`config.mk`:
```
export PLATFORM = asap7
export DESIGN_NAME = sort_n_pipe
export DESIGN_NICKNAME = d
export VERILOG_FILES = /design/src/rtl/sort_n_pipe.sv
export SDC_FILE = /design/constraint.sdc
export NUM_CORES = 1
export LEC_CHECK = 0
export ABC_AREA = 1
export BUFFER_PORTS_ARGS = -buffer_cell BUFx4_ASAP7_75t_R
export CORE_MARGIN = 3
export CORE_UTILIZATION = 50
export CORNER = TC
export DETAILED_ROUTE_END_ITERATION = 12
export PLACE_DENSITY = 0.76
export RECOVER_POWER = 100
export REMOVE_ABC_BUFFERS = 1
export SLEW_MARGIN = 10
export SYNTH_ARGS = -nofsm -noshare
export SYNTH_HDL_FRONTEND = slang
export SYNTH_SLANG_ARGS = --single-unit
```
`constraint.sdc`:
```
# times in ps, capacitances in fF
create_clock -name clk -period 640 [get_ports clk]
set_input_delay 96 -clock clk [delete_from_list [all_inputs] [get_ports clk]]
set_output_delay 96 -clock clk [all_outputs]
set_load 2 [all_outputs]
```
`src/rtl/sort_n_pipe.sv`:
```
// Pipelined odd-even transposition sorter: N registered compare-exchange stages,
// valid/ready handshake with whole-pipeline stall, per-vector direction and min/median/max taps.
module sort_n_pipe #(
  parameter int N          = 5,
  parameter int DATA_WIDTH = 8,
  parameter bit SIGNED     = 1'b0
) (
  input  logic                    clk,
  input  logic                    rst,
  input  logic                    in_valid,
  output logic                    in_ready,
  input  logic [N*DATA_WIDTH-1:0] in_data,
  input  logic                    in_descend,
  output logic                    out_valid,
  input  logic                    out_ready,
  output logic [N*DATA_WIDTH-1:0] sorted_data,
  output logic [DATA_WIDTH-1:0]   min_out,
  output logic [DATA_WIDTH-1:0]   max_out,
  output logic [DATA_WIDTH-1:0]   median_out
);

  logic                  ce;
  logic [N-1:0]          valid_q;
  logic [N-1:0]          desc_q;
  logic [DATA_WIDTH-1:0] data_q  [N][N];
  logic [DATA_WIDTH-1:0] stage_x [N][N];
  logic [DATA_WIDTH-1:0] stage_d [N][N];
  logic [N-1:0]          stage_desc;

  // True when the pair (a above b) must be exchanged for the requested order.
  function automatic logic do_swap(input logic [DATA_WIDTH-1:0] a,
                                   input logic [DATA_WIDTH-1:0] b,
                                   input logic                  desc);
    logic gt;
    logic lt;
    if (SIGNED) begin
      gt = $signed(a) > $signed(b);
      lt = $signed(a) < $signed(b);
    end else begin
      gt = a > b;
      lt = a < b;
    end
    return desc ? lt : gt;
  endfunction

  assign ce       = !valid_q[N-1] || out_ready;
  assign in_ready = ce;

  genvar gi, gj;
  generate
    for (gi = 0; gi < N; gi++) begin : g_stage
      localparam int P = gi % 2;

      if (gi == 0) begin : g_src_in
        assign stage_desc[gi] = in_descend;
        for (gj = 0; gj < N; gj++) begin : g_unpack
          assign stage_x[gi][gj] = in_data[(N-gj)*DATA_WIDTH-1 -: DATA_WIDTH];
        end
      end else begin : g_src_prev
        assign stage_desc[gi] = desc_q[gi-1];
        for (gj = 0; gj < N; gj++) begin : g_fwd
          assign stage_x[gi][gj] = data_q[gi-1][gj];
        end
      end

      for (gj = 0; gj < N; gj++) begin : g_elem
        if ((gj >= P) && (((gj - P) % 2) == 0) && (gj + 1 < N)) begin : g_lo
          assign stage_d[gi][gj] = do_swap(stage_x[gi][gj], stage_x[gi][gj+1], stage_desc[gi])
                                   ? stage_x[gi][gj+1] : stage_x[gi][gj];
        end else if ((gj >= P + 1) && (((gj - 1 - P) % 2) == 0)) begin : g_hi
          assign stage_d[gi][gj] = do_swap(stage_x[gi][gj-1], stage_x[gi][gj], stage_desc[gi])
                                   ? stage_x[gi][gj-1] : stage_x[gi][gj];
        end else begin : g_pass
          assign stage_d[gi][gj] = stage_x[gi][gj];
        end
      end
    end

    for (gj = 0; gj < N; gj++) begin : g_pack
      assign sorted_data[(N-gj)*DATA_WIDTH-1 -: DATA_WIDTH] = data_q[N-1][gj];
    end
  endgenerate

  always_ff @(posedge clk or posedge rst) begin
    if (rst) begin
      valid_q <= '0;
      desc_q  <= '0;
      for (int s = 0; s < N; s++) begin
        for (int e = 0; e < N; e++) begin
          data_q[s][e] <= '0;
        end
      end
    end else if (ce) begin
      valid_q <= {valid_q[N-2:0], in_valid};
      desc_q  <= stage_desc;
      for (int s = 0; s < N; s++) begin
        for (int e = 0; e < N; e++) begin
          data_q[s][e] <= stage_d[s][e];
        end
      end
    end
  end

  // Ends of the last stage swap roles with the vector's direction.
  assign out_valid  = valid_q[N-1];
  assign min_out    = desc_q[N-1] ? data_q[N-1][N-1] : data_q[N-1][0];
  assign max_out    = desc_q[N-1] ? data_q[N-1][0]   : data_q[N-1][N-1];
  assign median_out = data_q[N-1][(N-1)/2];

endmodule

```
==> summary.md, run 1 <==
| Metric | Value |
|---|---|
| Via count | `roughly 14000` |
| # H-tree levels | `1` |
| Final Max Slew Viols | `around 260` |
| Yosys top cell area share | `35.3%` |
| GRT overflow | `0` |
| Max-slew headroom | `-89.3%` |
| Global-route wire length before repair | `about 6.9 mm` |
| Post-Syn Area per Cell | `~0.13 um2` |
| 1st-pass router iterations | `3` |
| Total track usage | `about 6.9%` |
| CTS clk-pin slew, worst paths | `approximately 17 ps` |
| Total of max-cap violations | `2` |
| Initial core utilization | `51.2%` |
| Post-synth top flop | `DFFASRHQNx1` |
| Share of layout cells above drive strength 1 | `around 20%` |
| Synth async-reset ratio | `100%` |
| Number of synthesis warnings | `1` |
| Final hold violations | `0` |
| Slowest Stage Delay on Critical Path | `~240 ps` |
| Post-synthesis cell type count | `29` |
| Worst slew pin tran | `606 ps` |
| Synth area leaders | `DFFASRHQNx1 (35%), OAI21x1 (19%), NAND2x1 (8.6%)` |
| Status | `complete, but fails checks` |
| CP Cell Sequence | `BUFx4 > INVx1 > BUFx3` |
| Ant diodes | `0` |
| Sequential share of the synthesized area | `35.3%` |
| Maximum fanout along the worst path | `approximately 140` |
| Post-route clock period utilization | `79.5%` |
| CP startpoint kind | `input port` |
| Failing checks | `capacitance limit, slew limit` |
| PD cells | `between 10000 and 15000 nW/um2` |
| I/O Buffers | `110` |
| Clk root buf | `BUFx4` |
| RSZ-0062 raised after global routing | `no` |
| Critical Path Sink Type | `async pin` |
| Die Span Y | `27.2 um` |
| Area grow syn2layout | `9.50%` |
| Area after DPL | `240 um2` |
| Clock buffer depth | `3` |
| Fin area | `approximately 250 um2` |
| Yosys reg bits | `between 200 and 250` |
| Via/cell ratio | `6.72` |
| Post_cts resized | `0` |
| # nets final | `just over 2000` |
| Final wirelength | `roughly 4.3 mm` |
| CTS Hold Bufs | `0` |
| Placer Congestion | `about 0.56` |
| Drt initial violations | `275` |
| Postcts setup bufs | `0` |
| Crit path max-delay cell type | `INVx1` |
| Dominant cell by count in the synthesized netlist | `OAI21x1` |
| Top delay family on crit path | `buffers and inverters` |
| Min cycle time layout | `509 ps` |
| CTS Buf Count | `27` |
| Largest net degree at the start of global routing | `142` |
| Sum of negative setup slack | `0 ps` |
| Die area | `about 740 um2` |
| Hold crit path type | `in -> reg` |
| Clock Skews | `7.23 ps` |
| Leakage | `about 160 nW` |
| Peak VDD IR | `~7.2 mV` |
| Num Clock Sinks | `210` |
| Area leader, netlist | `DFFASRHQNx1` |
| Latest clock arrival within the worst-skew pair | `99 ps` |
| Width of the die | `~27 um` |
| Mapped cell area | `between 200 and 250 um2` |
| Cell row count | `slightly below 80` |
| Core ar. | `440 um2` |
| Bufs and invs on worst path | `3` |
| DRC Markers | `0` |
| Syn Inst Count | `about 1800` |
| CP required | `around 770 ps` |
| Synth cell count leaders | `OAI21x1 (365), INVx1 (239), NAND2x1 (222), DFFASRHQNx1 (210), NOR2x1 (157)` |
| Kind of critical path | `in -> async` |
| Final setup fails | `0` |
| IO Count | `~110` |
| WL/cell | `1.98 um` |
| CTS tree | `built` |
| Critical path data arrival time | `roughly 630 ps` |
| Vias in the first global route | `13400` |
| HPWL after DPL | `3.30 mm` |
| Fmax | `1970 MHz` |
| Remaining antenna violation count after routing | `0` |
-- worst reg2reg max path, stage by stage, from the launching register on --
cell and delay (ps):
DFFASRHQNx1 69, NOR2x1 32, INVx4 58, BUFx2 173, OAI21x1 79, OAI21x1 19
-- through the flow --
stage	setup WS (ps)	utilization [%]	total power, W	hold slack (ps)	cells
floorplan	-2352	-	0.00310	54.7	1833
global placement	169	54.6	0.00308	56.0	2106
detailed placement	167	54.6	0.00312	57.1	2106
CTS	205	56.2	0.00347	19.8	2156
global route	96.6	56.1	0.00363	17.6	2156
finish	131	56.1	0.00347	24.0	2156
-- state kept, by name (all words and copies together) (netlist names) --
name         count
sorted_data     32
valid_q          5
desc_q           5
data_q         160
median_out       8
-- logic make-up (layout without fill, tap and decap cells) --
group	count (synthesis)	in the layout	synth area share [%]
AO/OA/AOI/OAI	493	493	24.8
XOR/XNOR	67	67	4.80
adder cells (fa/ha/maj)	6	6	0.349
buffers and inverters	384	410	9.87
flip-flops	210	210	35.3
other	1	210	0.0194
AND/OR/NAND/NOR	606	606	24.9
-- per-layer routing --
layer | GRT usage (%) | vias to the layer above | wire length, um
M2 | 16.7 | 8057 | 1710
M7 | 0 | - | 0
M3 | 14.1 | 621 | 2110
M1 | - | 5713 | -
M6 | 0 | 0 | 0
M5 | 1.17 | 0 | 108
M4 | 1.61 | 91 | 348
-- final cells by class --
cell class	count	area (um2)
tie	210	9.19
clock buffer	48	7.17
fill	2284	193
inverter	241	10.6
multi-input combinational	1172	123
timing repair buffer	119	12.2
clock inverter	2	0.175
tap	154	4.49
sequential	210	79.6
-- path summary, 6_finish.rpt --
check                           depth (start not counted)  slack, ps              end        from
worst max-delay path                                    3        131       data_q[42]         rst
worst min-delay path                                    2         24      data_q[162]  in_data[2]
worst max register to register                          5        187  sorted_data[36]  valid_q[4]
worst min register to register                          1         57       valid_q[1]  valid_q[1]
max in group clk                                        5        187  sorted_data[36]  valid_q[4]
min in group asynchronous                               2        158   sorted_data[4]         rst
-- layout by cell type (no fill, tap or decap) --
| cell type | netlist | layout |
|---|---|---|
| XNOR2x1 | 2 | 2 |
| INVx4 | 0 | 1 |
| BUFx8 | 0 | 30 |
| XNOR2x2 | 29 | 29 |
| OAI21x1 | 365 | 365 |
| BUFx6f | 7 | 2 |
| OA21x2 | 3 | 3 |
| NAND3x2 | 2 | 2 |
| AND2x4 | 8 | 8 |
| INVx3 | 0 | 1 |
| BUFx4 | 3 | 113 |
| NOR2x1 | 157 | 157 |
| NAND3x1 | 13 | 13 |
| TIEHIx1 | 1 | 210 |
| NAND2x2 | 5 | 3 |
| AO21x1 | 69 | 69 |
| INVx2 | 2 | 2 |
| AOI22x1 | 5 | 5 |
| XOR2x1 | 4 | 4 |
| INVx1 | 239 | 238 |
| AND2x2 | 153 | 153 |
| XOR2x2 | 32 | 32 |
| MAJx2 | 6 | 6 |
| AOI21x1 | 43 | 43 |
| NAND2x1 | 222 | 224 |
| OAI22x1 | 8 | 8 |
| INVx5 | 0 | 1 |
| BUFx3 | 19 | 2 |
| BUFx2 | 112 | 15 |
| NOR3x1 | 14 | 14 |
| OR3x1 | 32 | 32 |
| BUFx10 | 0 | 5 |
| DFFASRHQNx1 | 210 | 210 |
-- report_power, final --
part | internal (W) | leakage (nW) | switching [W] | total, W
combinational | 0.000974 | 113 | 0.00124 | 0.00222
clock | 0.000210 | 9.70 | 0.000141 | 0.000351
sequential | 0.000694 | 37.4 | 0.000204 | 0.000898
Note: power is estimated with default switching activity, not from simulation.
==> run 2: changes to the inputs <==
==> constraint.sdc (replaced) <==
# times in ps, capacitances in fF
create_clock -name clk -period 457 [get_ports clk]
set_input_delay 68.55 -clock clk [delete_from_list [all_inputs] [get_ports clk]]
set_output_delay 68.55 -clock clk [all_outputs]
set_load 2 [all_outputs]
==> run 2 against run 1 <==
- the flow still finishes with violations (capacitance limit, slew limit)
- combinational power is 41% higher
- sequential share of layout area is 0.57 points lower
- clock-buffer cell count is 2 lower
- non-clock buffer count is 60 higher
==> summary.md, run 2 (synthesized netlist as in run 1, its figures left out) <==
| Metric | Value |
|---|---|
| Status | `complete, but fails checks` |
| Failing checks | `capacitance limit, slew limit` |
| Initial core utilization | `51.2% (unchanged)` |
| Register with the most flip-flops | `data_q` |
| Placer Congestion | `0.547 (-2.0%)` |
| CP startpoint kind | `register` |
| # H-tree levels | `1 (unchanged)` |
| GRT overflow | `0 (unchanged)` |
| Setup ws final | `44.3 ps (-87.1 ps)` |
| Share of layout cells above drive strength 1 | `22.7% (+2.3 points)` |
| CP required | `537 ps (-228 ps)` |
| 1st-pass router iterations | `3 (unchanged)` |
| Final setup fails | `0 (unchanged)` |
| Die area | `742 um2 (unchanged)` |
| Final Max Slew Viols | `326 (+25%)` |
| Dpl ws | `86.1 ps (-81.3 ps)` |
| WL/cell | `1.94 um (-2.4%)` |
| Postcts setup bufs | `0 (unchanged)` |
| Final wirelength | `4.29 mm (+0.26%)` |
| Final hold violations | `0 (unchanged)` |
| Fmax | `approximately 2400 MHz` |
| RSZ-0062 raised after global routing | `no` |
| Latest clock arrival within the worst-skew pair | `102 ps (+3 ps)` |
| M4 Wirelength | `361 um (+3.7%)` |
| Commonest non-fill, non-tap cell in the layout | `OAI21x1` |
| IO Count | `111 (unchanged)` |
| Total power | `0.00489 W (+41%)` |
| Sum of negative setup slack | `0 ps (unchanged)` |
| I/O Buffers | `110 (unchanged)` |
| Clk root buf | `BUFx4` |
| Crit Reg-Reg Startpoint | `valid_q[4]` |
| Via count | `14700 (+1.6%)` |
| Critical Path Sink Type | `register` |
| WHS Path Cells | `3 (+1)` |
| CTS Hold Bufs | `43 (+43)` |
| Hold path start | `in_data[0]` |
| Clock buffer depth | `3 (unchanged)` |
| Core ar. | `440 um2 (unchanged)` |
| Global-route wire length before repair | `6.97 mm (+0.35%)` |
| Via/cell ratio | `6.65 (-1.1%)` |
| Hold crit path type | `in -> reg` |
| Drt initial violations | `200 (-27%)` |
| Clk pwr share | `10.1% (about the same)` |
| Switching power | `0.00224 W (+41%)` |
| Post-route clock period utilization | `90.3%` |
| Reg2reg path depth | `4 (-1)` |
| Cell row count | `77 (unchanged)` |
| Clock Skews | `8.29 ps (+1.06 ps)` |
| Internal power | `0.00265 W (+41%)` |
| Width of the die | `27.2 um (unchanged)` |
| Peak VDD IR | `8.39 mV (+16%)` |
| Die Span Y | `27.2 um (unchanged)` |
| PD cells | `19400 nW/um2 (+38%)` |
| CTS clk-pin slew, worst paths | `16 ps (about the same)` |
| Total of max-cap violations | `1 (-1)` |
| CTS Buf Count | `27 (unchanged)` |
| Kind of critical path | `reg -> reg` |
| Routed wl M3 | `2.16 mm (+2.2%)` |
| Fin area | `251 um2 (+1.8%)` |
| Area grow syn2layout | `11.5%` |
| Critical path data arrival time | `493 ps (-141 ps)` |
| Min cycle time layout | `just over 400 ps` |
| Max-slew headroom | `-79.3% (+10 points)` |
| Crit path from | `valid_q[4]` |
| Total track usage | `6.96% (+0.026 points)` |
| Final worst hold slack | `11.8 ps (-12.2 ps)` |
| Logic pwr share | `64.2% (+0.2 points)` |
| Commonest non-fill, non-tap cells in the layout | `OAI21x1 (365), INVx1 (238), NAND2x1 (222)` |
| Remaining antenna violation count after routing | `0 (unchanged)` |
| # nets final | `2086 (+3.0%)` |
| HPWL after DPL | `3.32 mm (+0.80%)` |
| Area after DPL | `242 um2 (+0.84%)` |
| Worst slew pin tran | `574 ps (-32.1 ps)` |
| Ant diodes | `0 (unchanged)` |
| Post_cts resized | `0 (unchanged)` |
| Leakage | `164 nW (+2.6%)` |
| Routed length on M2 | `1.66 mm (-2.7%)` |
| Vias in the first global route | `13600 (+1.8%)` |
| Sw frac | `45.7% (-0.12 points)` |
| Num Clock Sinks | `210 (unchanged)` |
| Largest net degree at the start of global routing | `129 (-9.2%)` |
| Share of total power in sequential cells | `25.6% (-0.3 points)` |
| Flip-flop count of the largest register after layout | `160 (unchanged)` |
| Maximum fanout along the worst path | `81 (-43%)` |
| CTS tree | `built` |
| DRC Markers | `0 (unchanged)` |
## run 2: power by group through the flow
| stage | Clock, W | Sequential (W) | Combinational, W |
|---|---|---|---|
| after floorplan | 0 | 0.00124 | 0.00300 |
| after global placement | 0 | 0.00126 | 0.00308 |
| after detailed placement | 0 | 0.00127 | 0.00311 |
| after CTS | 0.000500 | 0.00125 | 0.00313 |
| after global routing | 0.000519 | 0.00128 | 0.00332 |
| final | 0.000495 | 0.00125 | 0.00314 |
## run 2: stage by stage
stage	utilization [%]	instances
floorplan	-	1833
global placement	55.0	2121
detailed placement	55.0	2121
CTS	57.4	2212
global route	57.1	2214
finish	57.1	2214
## run 2: cell type report
cell class              count  area (um2)
fillers                  2264         189
tie cells                 210        9.19
repair buffers            179        16.5
well taps                 154        4.49
flip-flops and latches    210        79.6
clock buffers              46        7.16
inverters                 241        10.6
multi-input cells        1172         124
clock inverters             2       0.175
## run 2: path summary, 6_finish.rpt
path,slack (ps),end
min reg2reg,57,valid_q[1]
max,44,data_q[161]
min,12,data_q[160]
min in group asynchronous,55,data_q[60]
max in group asynchronous,79,data_q[163]
max reg2reg,44,data_q[161]
## run 2: metal layers
| layer | GRT usage, % | share of wire [%] |
|---|---|---|
| M2 | 16.6 | 39 |
| M3 | 14.2 | 50 |
| M4 | 1.60 | 8.4 |
| M5 | 1.32 | 2.4 |
| M6 | 0 | 0 |
| M7 | 0 | 0 |
## run 2: critical path, stage by stage, from the launching register on
cell,delay (ps)
DFFASRHQNx1,71
NOR2x1,33
BUFx2,178
AND2x2,60
AO21x1,18
==> run 3: changes to the inputs <==
--- a/config.mk
+++ b/config.mk
@@ -10,6 +10,7 @@
 export CORE_MARGIN = 3
 export CORE_UTILIZATION = 50
 export CORNER = TC
+export CTS_BUF_LIST = BUFx8_ASAP7_75t_R BUFx16f_ASAP7_75t_R
 export DETAILED_ROUTE_END_ITERATION = 12
 export PLACE_DENSITY = 0.76
 export RECOVER_POWER = 100
==> run 3 against run 2 <==
- the flow still finishes with violations (capacitance limit, slew limit)
- clock-buffer cell count decreased by 13
- global-route usage down 0.065 points
- final cell count fell by 2.0%
- critical path type is now reg -> out
- largest cell class unchanged
- largest power group unchanged
==> summary.md, run 3 (synthesized netlist as in run 1, its figures left out) <==
| Metric | Value |
|---|---|
| Status | `complete, but fails checks` |
| Failing checks | `capacitance limit, slew limit` |
| PD cells | `19400 nW/um2 (-0.26%)` |
| Fmax | `2440 MHz (+0.88%)` |
| Critical path data arrival time | `341 ps (-152 ps)` |
| Fin util | `56.4% (-0.75 points)` |
| Placed cell count | `2121 (unchanged)` |
| Min cycle time layout | `409 ps (-3.59 ps)` |
| Peak VDD IR | `8.05 mV (-4.0%)` |
| GRT overflow | `0 (unchanged)` |
| I/O Buffers | `110 (unchanged)` |
| Flip-flop count of the largest register after layout | `160 (unchanged)` |
| Num Clock Sinks | `210 (unchanged)` |
| CTS Buf Count | `27 (unchanged)` |
| Crit Reg-Reg Startpoint | `valid_q[4]` |
| Critical Path Sink Type | `output port` |
| RSZ-0062 raised after global routing | `no` |
| Drt initial violations | `187 (-6.5%)` |
| Register with the most flip-flops | `data_q` |
| Via count | `14500 (-1.3%)` |
| Vias in the first global route | `13400 (-1.4%)` |
| Largest net degree at the start of global routing | `129 (unchanged)` |
| Via/cell ratio | `6.69 (+0.65%)` |
| CTS Hold Bufs | `1 (-98%)` |
| Commonest non-fill, non-tap cells in the layout | `OAI21x1 (365), INVx1 (247), NAND2x1 (222)` |
| Final Max Slew Viols | `273 (-16%)` |
| WL/cell | `1.96 um (+1.1%)` |
| Hold path start | `in_data[0]` |
| Post_cts resized | `0 (unchanged)` |
| Total of max-cap violations | `1 (unchanged)` |
| Area grow syn2layout | `9.99%` |
| Leakage | `161 nW (-1.7%)` |
| 1st-pass router iterations | `4 (+1)` |
| Cell row count | `77 (unchanged)` |
| Die area | `742 um2 (unchanged)` |
| Post-route clock period utilization | `89.5% (-0.79 points)` |
| DRC Markers | `0 (unchanged)` |
| Final wirelength | `4.25 mm (-0.96%)` |
| Commonest non-fill, non-tap cell in the layout | `OAI21x1` |
| Initial core utilization | `51.2% (unchanged)` |
| Global-route wire length before repair | `6.90 mm (-1.0%)` |
| Clk root buf | `BUFx8` |
| HPWL after DPL | `3.32 mm (unchanged)` |
| Final setup fails | `0 (unchanged)` |
| Remaining antenna violation count after routing | `0 (unchanged)` |
| Clock Skews | `5.73 ps (-2.56 ps)` |
| Setup ws final | `47.9 ps (+3.59 ps)` |
| Non-filler cells, final | `2170 (-2.0%)` |
| Postcts setup bufs | `0 (unchanged)` |
| # H-tree levels | `1 (unchanged)` |
| # nets final | `2042 (-2.1%)` |
| Latest clock arrival within the worst-skew pair | `84 ps (-18 ps)` |
| Dpl ws | `86.1 ps (unchanged)` |
| Kind of critical path | `reg -> out` |
| CTS tree | `built` |
| Share of layout cells above drive strength 1 | `20.6% (-2.1 points)` |
| Total track usage | `6.90% (-0.065 points)` |
| Maximum fanout along the worst path | `13 (-84%)` |
| Worst slew pin tran | `570 ps (-3.59 ps)` |
| Hold crit path type | `in -> reg` |
| Crit path from | `valid_q[4]` |
| Ant diodes | `0 (unchanged)` |
| Final hold violations | `0 (unchanged)` |
| Core ar. | `440 um2 (unchanged)` |
| Width of the die | `27.2 um (unchanged)` |
| CTS clk-pin slew, worst paths | `15 ps (about the same)` |
| Clock buffer depth | `3 (unchanged)` |
| Die Span Y | `27.2 um (unchanged)` |
| IO Count | `111 (unchanged)` |
| Placer Congestion | `0.547 (unchanged)` |
| CP startpoint kind | `register` |
| Max-slew headroom | `-78.2% (+1.1 points)` |
| CP required | `388 ps (-148 ps)` |
## run 3: cell count changes in the layout (fill, tap and decap cells not counted), sizes merged
cell	previous run	this run
BUF	225	168
INV	243	256
## run 3: metal layers
layer / global-route usage (%) / routed length [um]
M2: 16.5 / 1660
M3: 14.0 / 2130
M4: 1.67 / 365
M5: 1.26 / 95
M6: 0 / 0
M7: 0 / 0
## run 3: final timing paths
kind | slack [ps] | depth (start not counted) | end
min in group asynchronous | 55 | 3 | data_q[60]
hold reg to reg | 57 | 1 | valid_q[1]
setup / recovery | 48 | 3 | in_ready
setup reg to reg | 56 | 4 | data_q[161]
hold / removal | 12 | 2 | data_q[160]
max in group asynchronous | 82 | 4 | data_q[163]
## run 3: per-stage QoR
stage	power [W]	hold slack [ps]	instance area [um2]	TNS, ps
after global routing	0.00503	5.82	248	0
after detailed placement	0.00437	57.5	242	0
final	0.00481	12.0	248	0
after global placement	0.00433	55.9	242	0
after floorplan	0.00423	54.7	223	-503133
after CTS	0.00482	8.16	249	0
## run 3: report_power, final
group	switching [W]	internal, W
sequential	0.000281	0.000972
combinational	0.00175	0.00136
clock	0.000200	0.000251
total	0.00223	0.00258
## run 3: worst max-delay path, cell delays in order, from the launching register on
cell         delay, ps
DFFASRHQNx1         69
NOR2x1              27
INVx1               92
BUFx4               62
## run 3: final cells by class
| cell class | count | area, um2 |
|---|---|---|
| fill | 2280 | 192 |
| multi-input combinational | 1172 | 124 |
| sequential | 210 | 79.6 |
| timing repair buffer | 135 | 14.0 |
| inverter | 241 | 10.6 |
| tie | 210 | 9.19 |
| clock buffer | 33 | 5.77 |
| tap | 154 | 4.49 |
| clock inverter | 15 | 0.816 |
